==> config.mk <==
export PLATFORM = asap7
export DESIGN_NAME = sort_driver
export DESIGN_NICKNAME = d
export VERILOG_FILES = /design/src/rtl/sort_driver_pkg.sv /design/src/rtl/sort_driver.sv
export SDC_FILE = /design/constraint.sdc
export NUM_CORES = 1
export LEC_CHECK = 0
export BUFFER_PORTS_ARGS = -buffer_cell BUFx2_ASAP7_75t_R
export CORE_MARGIN = 1
export CORE_UTILIZATION = 50
export CORNER = WC
export CTS_CLUSTER_SIZE = 40
export DETAILED_ROUTE_END_ITERATION = 10
export MAX_ROUTING_LAYER = M5
export PLACE_DENSITY = 0.83
export SETUP_SLACK_MARGIN = 50.0
export SLEW_MARGIN = 20
export SYNTH_ARGS = -nofsm -noshare
export SYNTH_HDL_FRONTEND = slang
export SYNTH_SLANG_ARGS = --single-unit
==> constraint.sdc <==
# times in ps, capacitances in fF
create_clock -name clk -period 1157 [get_ports clk]
set_input_delay 57.85 -clock clk [delete_from_list [all_inputs] [get_ports clk]]
set_output_delay 57.85 -clock clk [all_outputs]
set_load 5 [all_outputs]
==> src/rtl/sort_driver_pkg.sv <==
// sort_driver_pkg: shared FSM states and constants for the sort_driver initiator
package sort_driver_pkg;
  localparam int DEPTH = 8;
  localparam int AW = 3;
  localparam int RD_LAT = 3;
  localparam int LW = $clog2(RD_LAT);
  localparam logic [15:0] CYC_MAX = 16'hFFFF;
  typedef enum logic [2:0] {LOAD, GAP, START, WAIT_FALL, WAIT_RISE, RD_WAIT, EMIT} state_t;
  function automatic logic [15:0] sat_inc(input logic [15:0] v);
    return (v == CYC_MAX) ? v : v + 16'd1;
  endfunction
endpackage

==> src/rtl/sort_driver.sv <==
// sort_driver: loads 8 bytes into the selection sorter, runs it, streams the sorted bytes out
module sort_driver
  import sort_driver_pkg::*;
#(
  parameter int WIDTH = 8
) (
  input  logic             clk,
  input  logic             rst,
  input  logic             in_valid,
  output logic             in_ready,
  input  logic [WIDTH-1:0] in_data,
  output logic             out_valid,
  input  logic             out_ready,
  output logic [WIDTH-1:0] out_data,
  output logic             sort_wr,
  output logic [AW-1:0]    sort_addr,
  output logic [WIDTH-1:0] sort_datain,
  output logic             sort_start,
  input  logic [WIDTH-1:0] sort_dataout,
  input  logic             sort_ready,
  output logic             busy,
  output logic [15:0]      sort_cycles
);
  state_t state_q, state_d;
  logic [AW-1:0] cnt_q, cnt_d, addr_q, addr_d;
  logic [LW-1:0] lat_q, lat_d;
  logic [15:0] cyc_q, cyc_d;
  logic [WIDTH-1:0] din_q, din_d, out_data_q, out_data_d;
  logic in_ready_q, wr_q, start_q, busy_q, out_valid_q, out_valid_d, beat;
  // in_ready_q is only ever set when heading into LOAD, so a beat implies LOAD
  assign beat = in_valid && in_ready_q;
  always_comb begin
    state_d = state_q;
    cnt_d = cnt_q;
    lat_d = lat_q;
    addr_d = addr_q;
    din_d = din_q;
    cyc_d = cyc_q;
    out_valid_d = out_valid_q;
    out_data_d = out_data_q;
    case (state_q)
      LOAD: if (beat) begin
        addr_d = cnt_q;
        din_d = in_data;
        cnt_d = cnt_q + AW'(1);
        if (cnt_q == AW'(DEPTH - 1)) state_d = GAP;
      end
      GAP: state_d = START;
      START: begin
        cyc_d = '0;
        state_d = WAIT_FALL;
      end
      WAIT_FALL: begin
        cyc_d = sat_inc(cyc_q);
        if (!sort_ready) state_d = WAIT_RISE;
      end
      WAIT_RISE: begin
        cyc_d = sat_inc(cyc_q);
        if (sort_ready) begin
          addr_d = cnt_q;
          lat_d = '0;
          state_d = RD_WAIT;
        end
      end
      RD_WAIT: if (lat_q == LW'(RD_LAT - 1)) begin
        out_data_d = sort_dataout;
        out_valid_d = 1'b1;
        state_d = EMIT;
      end else lat_d = lat_q + LW'(1);
      EMIT: if (out_ready) begin
        out_valid_d = 1'b0;
        cnt_d = cnt_q + AW'(1);
        state_d = (cnt_q == AW'(DEPTH - 1)) ? LOAD : RD_WAIT;
        addr_d = (cnt_q == AW'(DEPTH - 1)) ? addr_q : cnt_q + AW'(1);
        lat_d = '0;
      end
      default: state_d = LOAD;
    endcase
  end
  always_ff @(posedge clk) begin
    if (rst) begin
      state_q <= LOAD;
      cnt_q <= '0;
      lat_q <= '0;
      addr_q <= '0;
      din_q <= '0;
      cyc_q <= '0;
      out_valid_q <= 1'b0;
      out_data_q <= '0;
      in_ready_q <= 1'b0;
      wr_q <= 1'b0;
      start_q <= 1'b0;
      busy_q <= 1'b0;
    end else begin
      state_q <= state_d;
      cnt_q <= cnt_d;
      lat_q <= lat_d;
      addr_q <= addr_d;
      din_q <= din_d;
      cyc_q <= cyc_d;
      out_valid_q <= out_valid_d;
      out_data_q <= out_data_d;
      in_ready_q <= (state_d == LOAD) && sort_ready;
      wr_q <= beat;
      start_q <= (state_q == START);
      busy_q <= !((state_d == LOAD) && (cnt_d == '0));
    end
  end
  assign in_ready = in_ready_q;
  assign out_valid = out_valid_q;
  assign out_data = out_data_q;
  assign sort_wr = wr_q;
  assign sort_addr = addr_q;
  assign sort_datain = din_q;
  assign sort_start = start_q;
  assign busy = busy_q;
  assign sort_cycles = cyc_q;
endmodule
# After elaboration in Yosys (flattened, before gate mapping)
# Cells that the tools add are included.
# op_classes
add_sub_neg	3
n_eq_ne	16
n_mux	25
n_reduce_logical	18
# ops
cell	n
3-bit 2-to-1 mux	13
16-bit one-hot mux with 2 select lines	1
3-bit one-hot mux with 7 select lines	1
16-bit by 1-bit adder with 16-bit output (second input constant)	1
16-bit equality test (second input constant)	1
16-bit 2-to-1 mux	1
2-bit inequality test (second input constant)	7
3-bit equality test (second input constant)	4
3-bit logical NOT	3
3-bit one-hot mux with 3 select lines	1
3-bit by 2-bit equality test with 1-bit output (second input constant)	2
2-bit 2-to-1 mux	3
2-bit one-hot mux with 3 select lines	1
3-bit one-hot mux with 2 select lines	1
2-bit AND reduction	3
3-bit nonzero test	2
5-bit AND reduction	1
4-bit AND reduction	1
2-bit nonzero test	2
3-bit by 1-bit adder with 3-bit output (second input constant)	1
3-bit by 1-bit equality test with 1-bit output (second input constant)	1
1-bit logical AND	3
3-bit AND reduction	1
2-bit by 1-bit adder with 2-bit output (second input constant)	1
other kinds (5)	6
# word_totals
register_bits	48
input_bits	21
out_inout_bits	40

# Logic depth before layout (Yosys ltp)
# Gate-level depths: netlist of run 1.
# depth
depth_word	7
ltp_mapped	8
ltp_nobuf	5

# Worst setup path before layout of run 1
# OpenSTA, ideal clock, no wires.
# synth_timing
kind	register to register
startpoint	register cyc_q[2] (netlist: sort_cycles[2])
endpoint	register cyc_q[14] (netlist: sort_cycles[14])
setup_time_ps	7.9
t_arrival_ps	417.5
slack_ps	731.5
stages_incl_launch_ff	7
synth_period_minus_slack_ps	425.5
cell_sequence	DFFHQNx1 -> OR4x2 -> OR2x2 -> OR4x1 -> OR3x1 -> OA211x2 -> BUFx6f
# synth_between
elab_chain_len	3
word_cells_on_any_way	6
# synth_lines
item	line_no	rtl
from (decl)	sort_driver.sv:27	logic [15:0] cyc_q, cyc_d;
from (signal assigned)	sort_driver.sv:100	cyc_q <= cyc_d;
16-bit by 1-bit adder with 16-bit output / 16-bit equality test (equally long branches)	sort_driver_pkg.sv:10	return (v == CYC_MAX) ? v : v + 16'd1;
16-bit 2-to-1 mux / 2-bit inequality test (equally long branches)	n/a	
16-bit one-hot mux with 2 select lines / 2-bit AND reduction (equally long branches)	n/a	
# Parallel ways exist; a longest one is shown, timed or not. The select of a mux whose other input is x is not followed.
# A chain may end at the register's enable or synchronous reset.

# Worst setup path after layout of run 1
# layout_timing
startpoint	register state_q[1]
endpoint	register lat_q[1]
# layout_between
elab_chain_len	3
word_cells_on_any_way	9
# layout_lines
item	line_no	rtl
from (decl)	sort_driver.sv:24	state_t state_q, state_d;
from (signal assigned)	sort_driver.sv:95	state_q <= state_d;
3-bit equality test	sort_driver.sv:41	case (state_q)
2-bit inequality test (no line) / 3-bit nonzero test (equally long branches)	n/a	
4-bit AND reduction (no line)	n/a	
to (signal assigned)	sort_driver.sv:97	lat_q <= lat_d;
to (decl)	sort_driver.sv:26	logic [LW-1:0] lat_q, lat_d;
# Parallel ways exist; a longest one is shown, timed or not.

==> results by group, run 1 <==
Clock network
  • # resized after CTS: 0
  • Inserted Clock Buffers: 5
  • Clk root buf: BUFx2
  • Skew-Pair Late Insertion Delay: between 80 and 90 ps
  • CTS tree: built
  • Clock buffer depth: 2
  • Number of H-tree levels: 2
  • Clock Pin Slew Worst Setup and Hold Paths: 70 ps
  • Clock tree sinks: 48

Critical path
  • Worst reg2reg path startpoint: state_q[1]$_SDFF_PP0_
  • End point of the critical path: lat_q[1]$_SDFFE_PP0P_
  • Worst R2R Path Depth: 5
  • Stages on worst setup path: 5
  • Data arrival time of the worst path: slightly below 600 ps
  • Worst reg2reg endpoint: lat_q[1]$_SDFFE_PP0P_
  • Worst-path fanout max: 14
  • Delay-heaviest family, CP: flip-flops
  • WP buf/inv: 1
  • CP required: roughly 1200 ps
  • Worst R2R Setup Slack: between 600 and 700 ps
  • CP max-delay cell: DFFHQNx1
  • Crit. Startpoint: state_q[1]$_SDFF_PP0_
  • CP max stage delay: 155 ps
  • Startpoint types: register
  • Crit Path Category: register to register
  • CP cell instances: INVx1 -> OR5x1 -> OA211x2 -> AO21x1 -> AOI21x1
  • Endpoint class of the critical path: register

Timing
  • Final Hold Fails: 0
  • Max_slew headroom: between 50 and 60%
  • Worst clock skew: 9.329 ps
  • Unrepaired setup endpoints after global routing: false
  • Final Setup Violations: 0
  • Period minus WS final: about 530 ps
  • Setup WS post-layout: approximately 630 ps
  • Worst-Margin Slew: 155.8 ps
  • Highest clock rate: between 1.5 and 2 GHz
  • Setup TNS: 0 ps
  • Tcrit/Tclk final: between 40% and 50%
  • Max Slew Vio Count: 0
  • Worst hold slack: approximately 9.1 ps

Pwr
  • Max VDD drop: about 0.58 mV
  • PwrDens: ~1700 nW/um^2
  • Static Leakage: between 500 and 600 nW

Floorplanning
  • IO Pins: 61
  • FP Rows: 31
  • Chip height: ~11 um
  • Total core area: 71.86 um^2
  • Full die area: 113.2 um^2
  • Initial Utilization: between 50 and 60%
  • Die Wd: ~11 um

Synthesis
  • Commonest cells post-synth: INVx1, DFFHQNx1, BUFx2, OA211x2, NAND2x1
  • FF+latch count, synth: 48
  • Yosys top cell by area: DFFHQNx1
  • Synthesis Warnings: 1
  • Cell Area, Synth: 37.34 um^2
  • Register area share after synthesis: a little under two fifths
  • Post-Syn Nets: 332
  • Most frequent cell after synthesis: INVx1
  • Synth unique cells: 33
  • Top FF cell, synth: DFFHQNx1
  • Avg Cell Area, Syn: 0.1201 um^2
  • Top post-synthesis cells by area: DFFHQNx1, OA211x2, BUFx2
  • Cell count after synthesis: around 310
  • Post-synth ARST share: 0%
  • Yosys top cell area share: between 30 and 40%

Detailed routing
  • First-pass detailed-route iteration total: 3
  • DR DRC count: 0
  • Vias post-DR: ~2,600
  • Final WL: roughly 650 um
  • Initial drt markers: 76
  • Final ANT Viol Nets: 0
  • Vias per cell: between 6 and 7
  • WL per Instance: about 1.6 um

Finish
  • Layout cell share with drive strength beyond 1: between 40 and 50%
  • Filler cells: ~370
  • Net count, final: roughly 360
  • N_diodes: 0
  • P&R area growth vs syn: 12.57%
  • Final std cells w/o fill: around 400

Job
  • Max Cap Violations: 0

Global route
  • GRT Overall Usage: between 9 and 10%
  • Largest net degree at the start of global routing: 21
  • Vias in the first global route: between 2,000 and 3,000
  • First-pass GRT wire length: around 1100 um
  • Grt total ovfl: 0

Min path
  • Hold Crit Class: primary input to register
  • Hold-critical path depth: 2

Placed design
  • Placed Cells: between 300 and 400
  • PortBufs: 60
  • Gpl congestion: between 0.5 and 0.6
  • Dpl hpwl: around 500 um
  • Pre-CTS WS: about 600 ps

Outcome
  • Status: completed
==> placed cells by master, fill, tap and decap left out, drive strengths merged <==
cell	instances
DFFHQN	48
AND5	2
OA211	27
OR5	5
AO22	1
AND3	9
OAI21	6
OR2	14
AO221	2
XNOR2	3
AOI22	1
XOR2	3
AND2	10
NAND2	16
BUF	73
INV	53
OA31	1
AOI21	3
OR4	9
AO21	12
NOR3	2
AO32	1
OA21	13
AO31	2
AOI211	2
NOR2	8
AND4	3
OR3	13
==> worst register-to-register path: stages, from the launching register on <==
cell and delay [ps]:
DFFHQNx1 155, INVx1 89, OR5x1 123, OA211x2 84
AO21x1 37, AOI21x1 17
==> layer usage <==
| layer | routed length (um) | share of wire (%) | track usage (%) | vias up |
|---|---|---|---|---|
| M1 | - | - | - | 1077 |
| M5 | 28 | 4.3 | 2.626 | 0 |
| M4 | 48 | 7.4 | 2.885 | 35 |
| M3 | 313 | 48 | 14.22 | 138 |
| M2 | 261 | 40 | 15.11 | 1346 |
| M6 | 0 | 0 | - | 0 |
| M7 | 0 | 0 | - | - |
==> registers in the layout, indices dropped and copies added (netlist names) <==
name	cells
sort_start	1
sort_datain	8
sort_wr	1
busy	1
cnt_q	3
sort_cycles	16
lat_q	2
state_q	3
sort_addr	3
out_valid	1
out_data	8
in_ready	1
==> cell families (layout without fill, tap and decap cells) <==
group	Yosys count	in the layout	share of synthesized area [%]
buffers and inverters	95	126	14.84
AND/OR/NAND/NOR	91	91	22.84
AO/OA/AOI/OAI	71	71	22.26
flip-flops	48	48	37.49
XOR/XNOR	6	6	2.577
==> power by group <==
part	internal [mW]	switching [mW]
clock network	0.0135	0.0127
registers	0.0393	0.000577
logic	0.00300	0.00324
total	0.0557	0.0165
==> area by class of cell <==
cell class                 count  area [um^2]  area share, %
timing repair buffer          66        5.074          12.07
sequential                    48        14.00          33.30
tap                           62        1.808          4.301
multi-input combinational    168        17.80          42.35
clock inverter                 1      0.07290         0.1734
inverter                      52        2.274          5.411
clock buffer                   7        1.006          2.393
==> what timing repair did <==
item                                    4_1_cts  5_1_grt
setup buffers                                 0        0
hold buffers                                  2        0
endpoints found under the setup margin        0        0
endpoints found under the hold margin         4        0
==> metrics by stage <==
step	power (mW)	utilization (%)	instance area, um^2
finish	0.07281	58.49	42.03
floorplan	0.04658	-	37.34
global placement	0.04779	56.02	40.26
global route	0.07432	58.49	42.03
detailed placement	0.04808	56.42	40.55
CTS	0.07287	58.13	41.77
==> how the worst min path moves through the flow <==
| stage | to | slack [ps] | startpoint |
|---|---|---|---|
| global placement | sort_cycles[15]$_SDFFE_PP0P_ | 92 | sort_cycles[15]$_SDFFE_PP0P_ |
| floorplan | sort_wr$_SDFF_PP0_ | 62 | in_valid |
| finish | sort_datain[0]$_SDFFE_PP0P_ | 9 | in_data[0] |
| global route | sort_datain[0]$_SDFFE_PP0P_ | 0.9 | in_data[0] |
| detailed placement | sort_cycles[15]$_SDFFE_PP0P_ | 92 | sort_cycles[15]$_SDFFE_PP0P_ |
| CTS | sort_datain[0]$_SDFFE_PP0P_ | 7 | in_data[0] |
No activity file was read; power rests on OpenSTA's default activity.
==> run 2, diff against run 1 <==
Settings changed: PLACE_DENSITY 0.83 to 0.86.
Clock period 1157 ps to 470 ps, I/O delays scaled along.
==> run 2 against run 1 <==
Against the previous run:
- die area unchanged
- flip-flop and latch count did not move
- critical path depth did not move
- global-route usage up 0.44 points
- non-clock buffer count up 33
- setup slack worse by 570 ps
- cell area grew 5.2%
- register-to-register slack got worse by 570 ps
- first-iteration DRC count up 13%
- fmax rose by 28%
- clock skew is 1.8 ps higher
- critical path type unchanged
==> results by group, run 2 (synthesis results as in run 1) <==
Timing
  • Final Setup Violations: 0 (unchanged)
  • Max Slew Vio Count: 0 (unchanged)
  • Final Hold Fails: 0 (unchanged)
  • Max_slew headroom: 54.79% (was 51.30%)
  • Period minus WS final: 414.5 ps (was 528.9 ps)
  • Unrepaired setup endpoints after global routing: false (unchanged)
  • Tcrit/Tclk final: 88.20% (was 45.71%)
  • Setup TNS: 0 ps (unchanged)
  • Worst clock skew: 11.18 ps (was 9.329 ps)
  • Highest clock rate: 2.412 GHz (was 1.891 GHz)
  • Worst-Margin Slew: 144.7 ps (was 155.8 ps)

Global route
  • Largest net degree at the start of global routing: 17 (was 21)
  • GRT Overall Usage: 9.724% (was 9.288%)
  • First-pass GRT wire length: 1120 um (was 1059 um)
  • Vias in the first global route: 2,659 (was 2,506)
  • Grt total ovfl: 0 (unchanged)

Critical path
  • Endpoint class of the critical path: register (unchanged)
  • CP max stage delay: 108 ps (was 155 ps)
  • Startpoint types: register (unchanged)
  • CP cell instances: OR4x2 -> NOR2x1 -> AO22x2 -> OA21x2 -> OA21x2 (was INVx1 -> OR5x1 -> OA211x2 -> AO21x1 -> AOI21x1)
  • CP max-delay cell: DFFHQNx1 (unchanged)
  • CP most frequent cell: OA21x2
  • Crit Path Category: register to register (unchanged)
  • Data arrival time of the worst path: 481 ps (was 592 ps)
  • CP required: 537 ps (was 1220 ps)
  • Worst-path fanout max: 15 (was 14)

Finish
  • Largest register FFs: 16 (unchanged)
  • Commonest non-fill, non-tap cell in the layout: BUFx2 (unchanged)
  • Net count, final: 395 (was 362)
  • Final core occ: 61.51% (was 58.49%)
  • Layout cell share with drive strength beyond 1: 49.33% (was 44.15%)
  • Final std cells w/o fill: 437 (was 404)
  • Filler cells: 369 (was 367)
  • Most frequent cells in the layout: BUFx2, INVx1, DFFHQNx1 (unchanged)
  • Design area: 44.21 um^2 (was 42.03 um^2)
  • N_diodes: 0 (unchanged)
  • P&R area growth vs syn: 18.39% (was 12.57%)

Clock network
  • Skew-Pair Late Insertion Delay: 85 ps (about the same)
  • Inserted Clock Buffers: 5 (unchanged)
  • CTS tree: built (unchanged)
  • Number of H-tree levels: 2 (unchanged)
  • Clock buffer depth: 2 (unchanged)
  • Clk root buf: BUFx2 (unchanged)
  • Clock tree sinks: 48 (unchanged)
  • Clock Pin Slew Worst Setup and Hold Paths: 68 ps (was 70 ps)

Detailed routing
  • WL per Instance: 1.616 um (was 1.614 um)
  • Initial drt markers: 86 (was 76)
  • Vias post-DR: 2,806 (was 2,596)
  • Final WL: 706 um (was 652 um)
  • DR DRC count: 0 (unchanged)
  • Final ANT Viol Nets: 0 (unchanged)
  • Vias per cell: 6.421 (was 6.426)
  • First-pass detailed-route iteration total: 3 (unchanged)

Placed design
  • Placed Cells: 400 (was 392)
  • Gpl congestion: 0.5960 (was 0.5585)
  • Dpl hpwl: 503.5 um (was 497.6 um)
  • PortBufs: 60 (unchanged)
  • Placed cell areas: 41.04 um^2 (was 40.55 um^2)

Floorplanning
  • Chip height: 10.64 um (unchanged)
  • Total core area: 71.86 um^2 (unchanged)
  • IO Pins: 61 (unchanged)
  • FP Rows: 31 (unchanged)
  • Die Wd: 10.64 um (unchanged)
  • Initial Utilization: 51.96% (unchanged)
  • Full die area: 113.2 um^2 (unchanged)

Pwr
  • Static Leakage: 614.4 nW (was 583.7 nW)
  • Pwr Total: 175.9 uW (was 72.81 uW)
  • PwrDens: 3979 nW/um^2 (was 1732 nW/um^2)
  • Max VDD drop: 1.449 mV (was 0.5757 mV)

Outcome
  • Status: completed (unchanged)

Min path
  • Hold Crit Class: primary input to register (unchanged)

Job
  • Max Cap Violations: 0 (unchanged)
[run 2: worst max-delay path: cells and delay by family, from the launching register on]
family           cells  cell delay [ps]
flip-flops           1              108
AO/OA/AOI/OAI        3              157
AND/OR/NAND/NOR      2              128
[run 2: routing by layer]
layer	up-vias	track usage, %	routed length (um)
M1	1143	-	-
M2	1493	15.97	266
M3	133	15.05	350
M4	37	2.633	58
M5	0	2.776	30
M6	0	-	0
M7	-	-	0
[run 2: final timing paths]
path                               startpoint                          end  slack (ps)  cells after the start
setup / recovery  sort_cycles[1]$_SDFFE_PP0P_  sort_cycles[5]$_SDFFE_PP0P_          55                      5
hold / removal                       in_valid           sort_wr$_SDFF_PP0_           7                      4
setup reg to reg  sort_cycles[1]$_SDFFE_PP0P_  sort_cycles[5]$_SDFFE_PP0P_          55                      5
hold reg to reg           in_ready$_SDFF_PP0_           sort_wr$_SDFF_PP0_          86                      2
[run 2: final cells by class]
type                            count  area (um^2)  share of cell area (%)
Multi-Input combinational cell    168        17.86                   40.40
Timing Repair Buffer               99        7.275                   16.46
Clock buffer                        8       0.9914                   2.243
Sequential cell                    48        14.00                   31.66
Inverter                           52        2.274                   5.145
Tap cell                           62        1.808                   4.090
[run 2: power breakdown]
part	internal (mW)	switching (mW)	leakage [nW]	total, mW
combinational	0.00893	0.00907	475	0.0185
clock	0.0299	0.0298	17.4	0.0597
sequential	0.0966	0.00100	122	0.0978
total	0.135	0.0399	614	0.176
[run 2: stage by stage]
stage          setup WS (ps)  hold WS [ps]
2_1_floorplan          51.19         27.41
3_3_place_gp           67.25         56.49
3_5_place_dp           58.65         57.36
4_1_cts                51.49        0.6747
5_1_grt                50.17         2.061
6_report               55.45         7.097
[run 2: what timing repair did]
action                                 CTS  global route
endpoints found under the hold margin   14             9
hold buffers                            15             9
setup endpoints to repair                4            15
setup buffers                            2             3
gates resized for setup                  0             1
pin swaps                                0             2
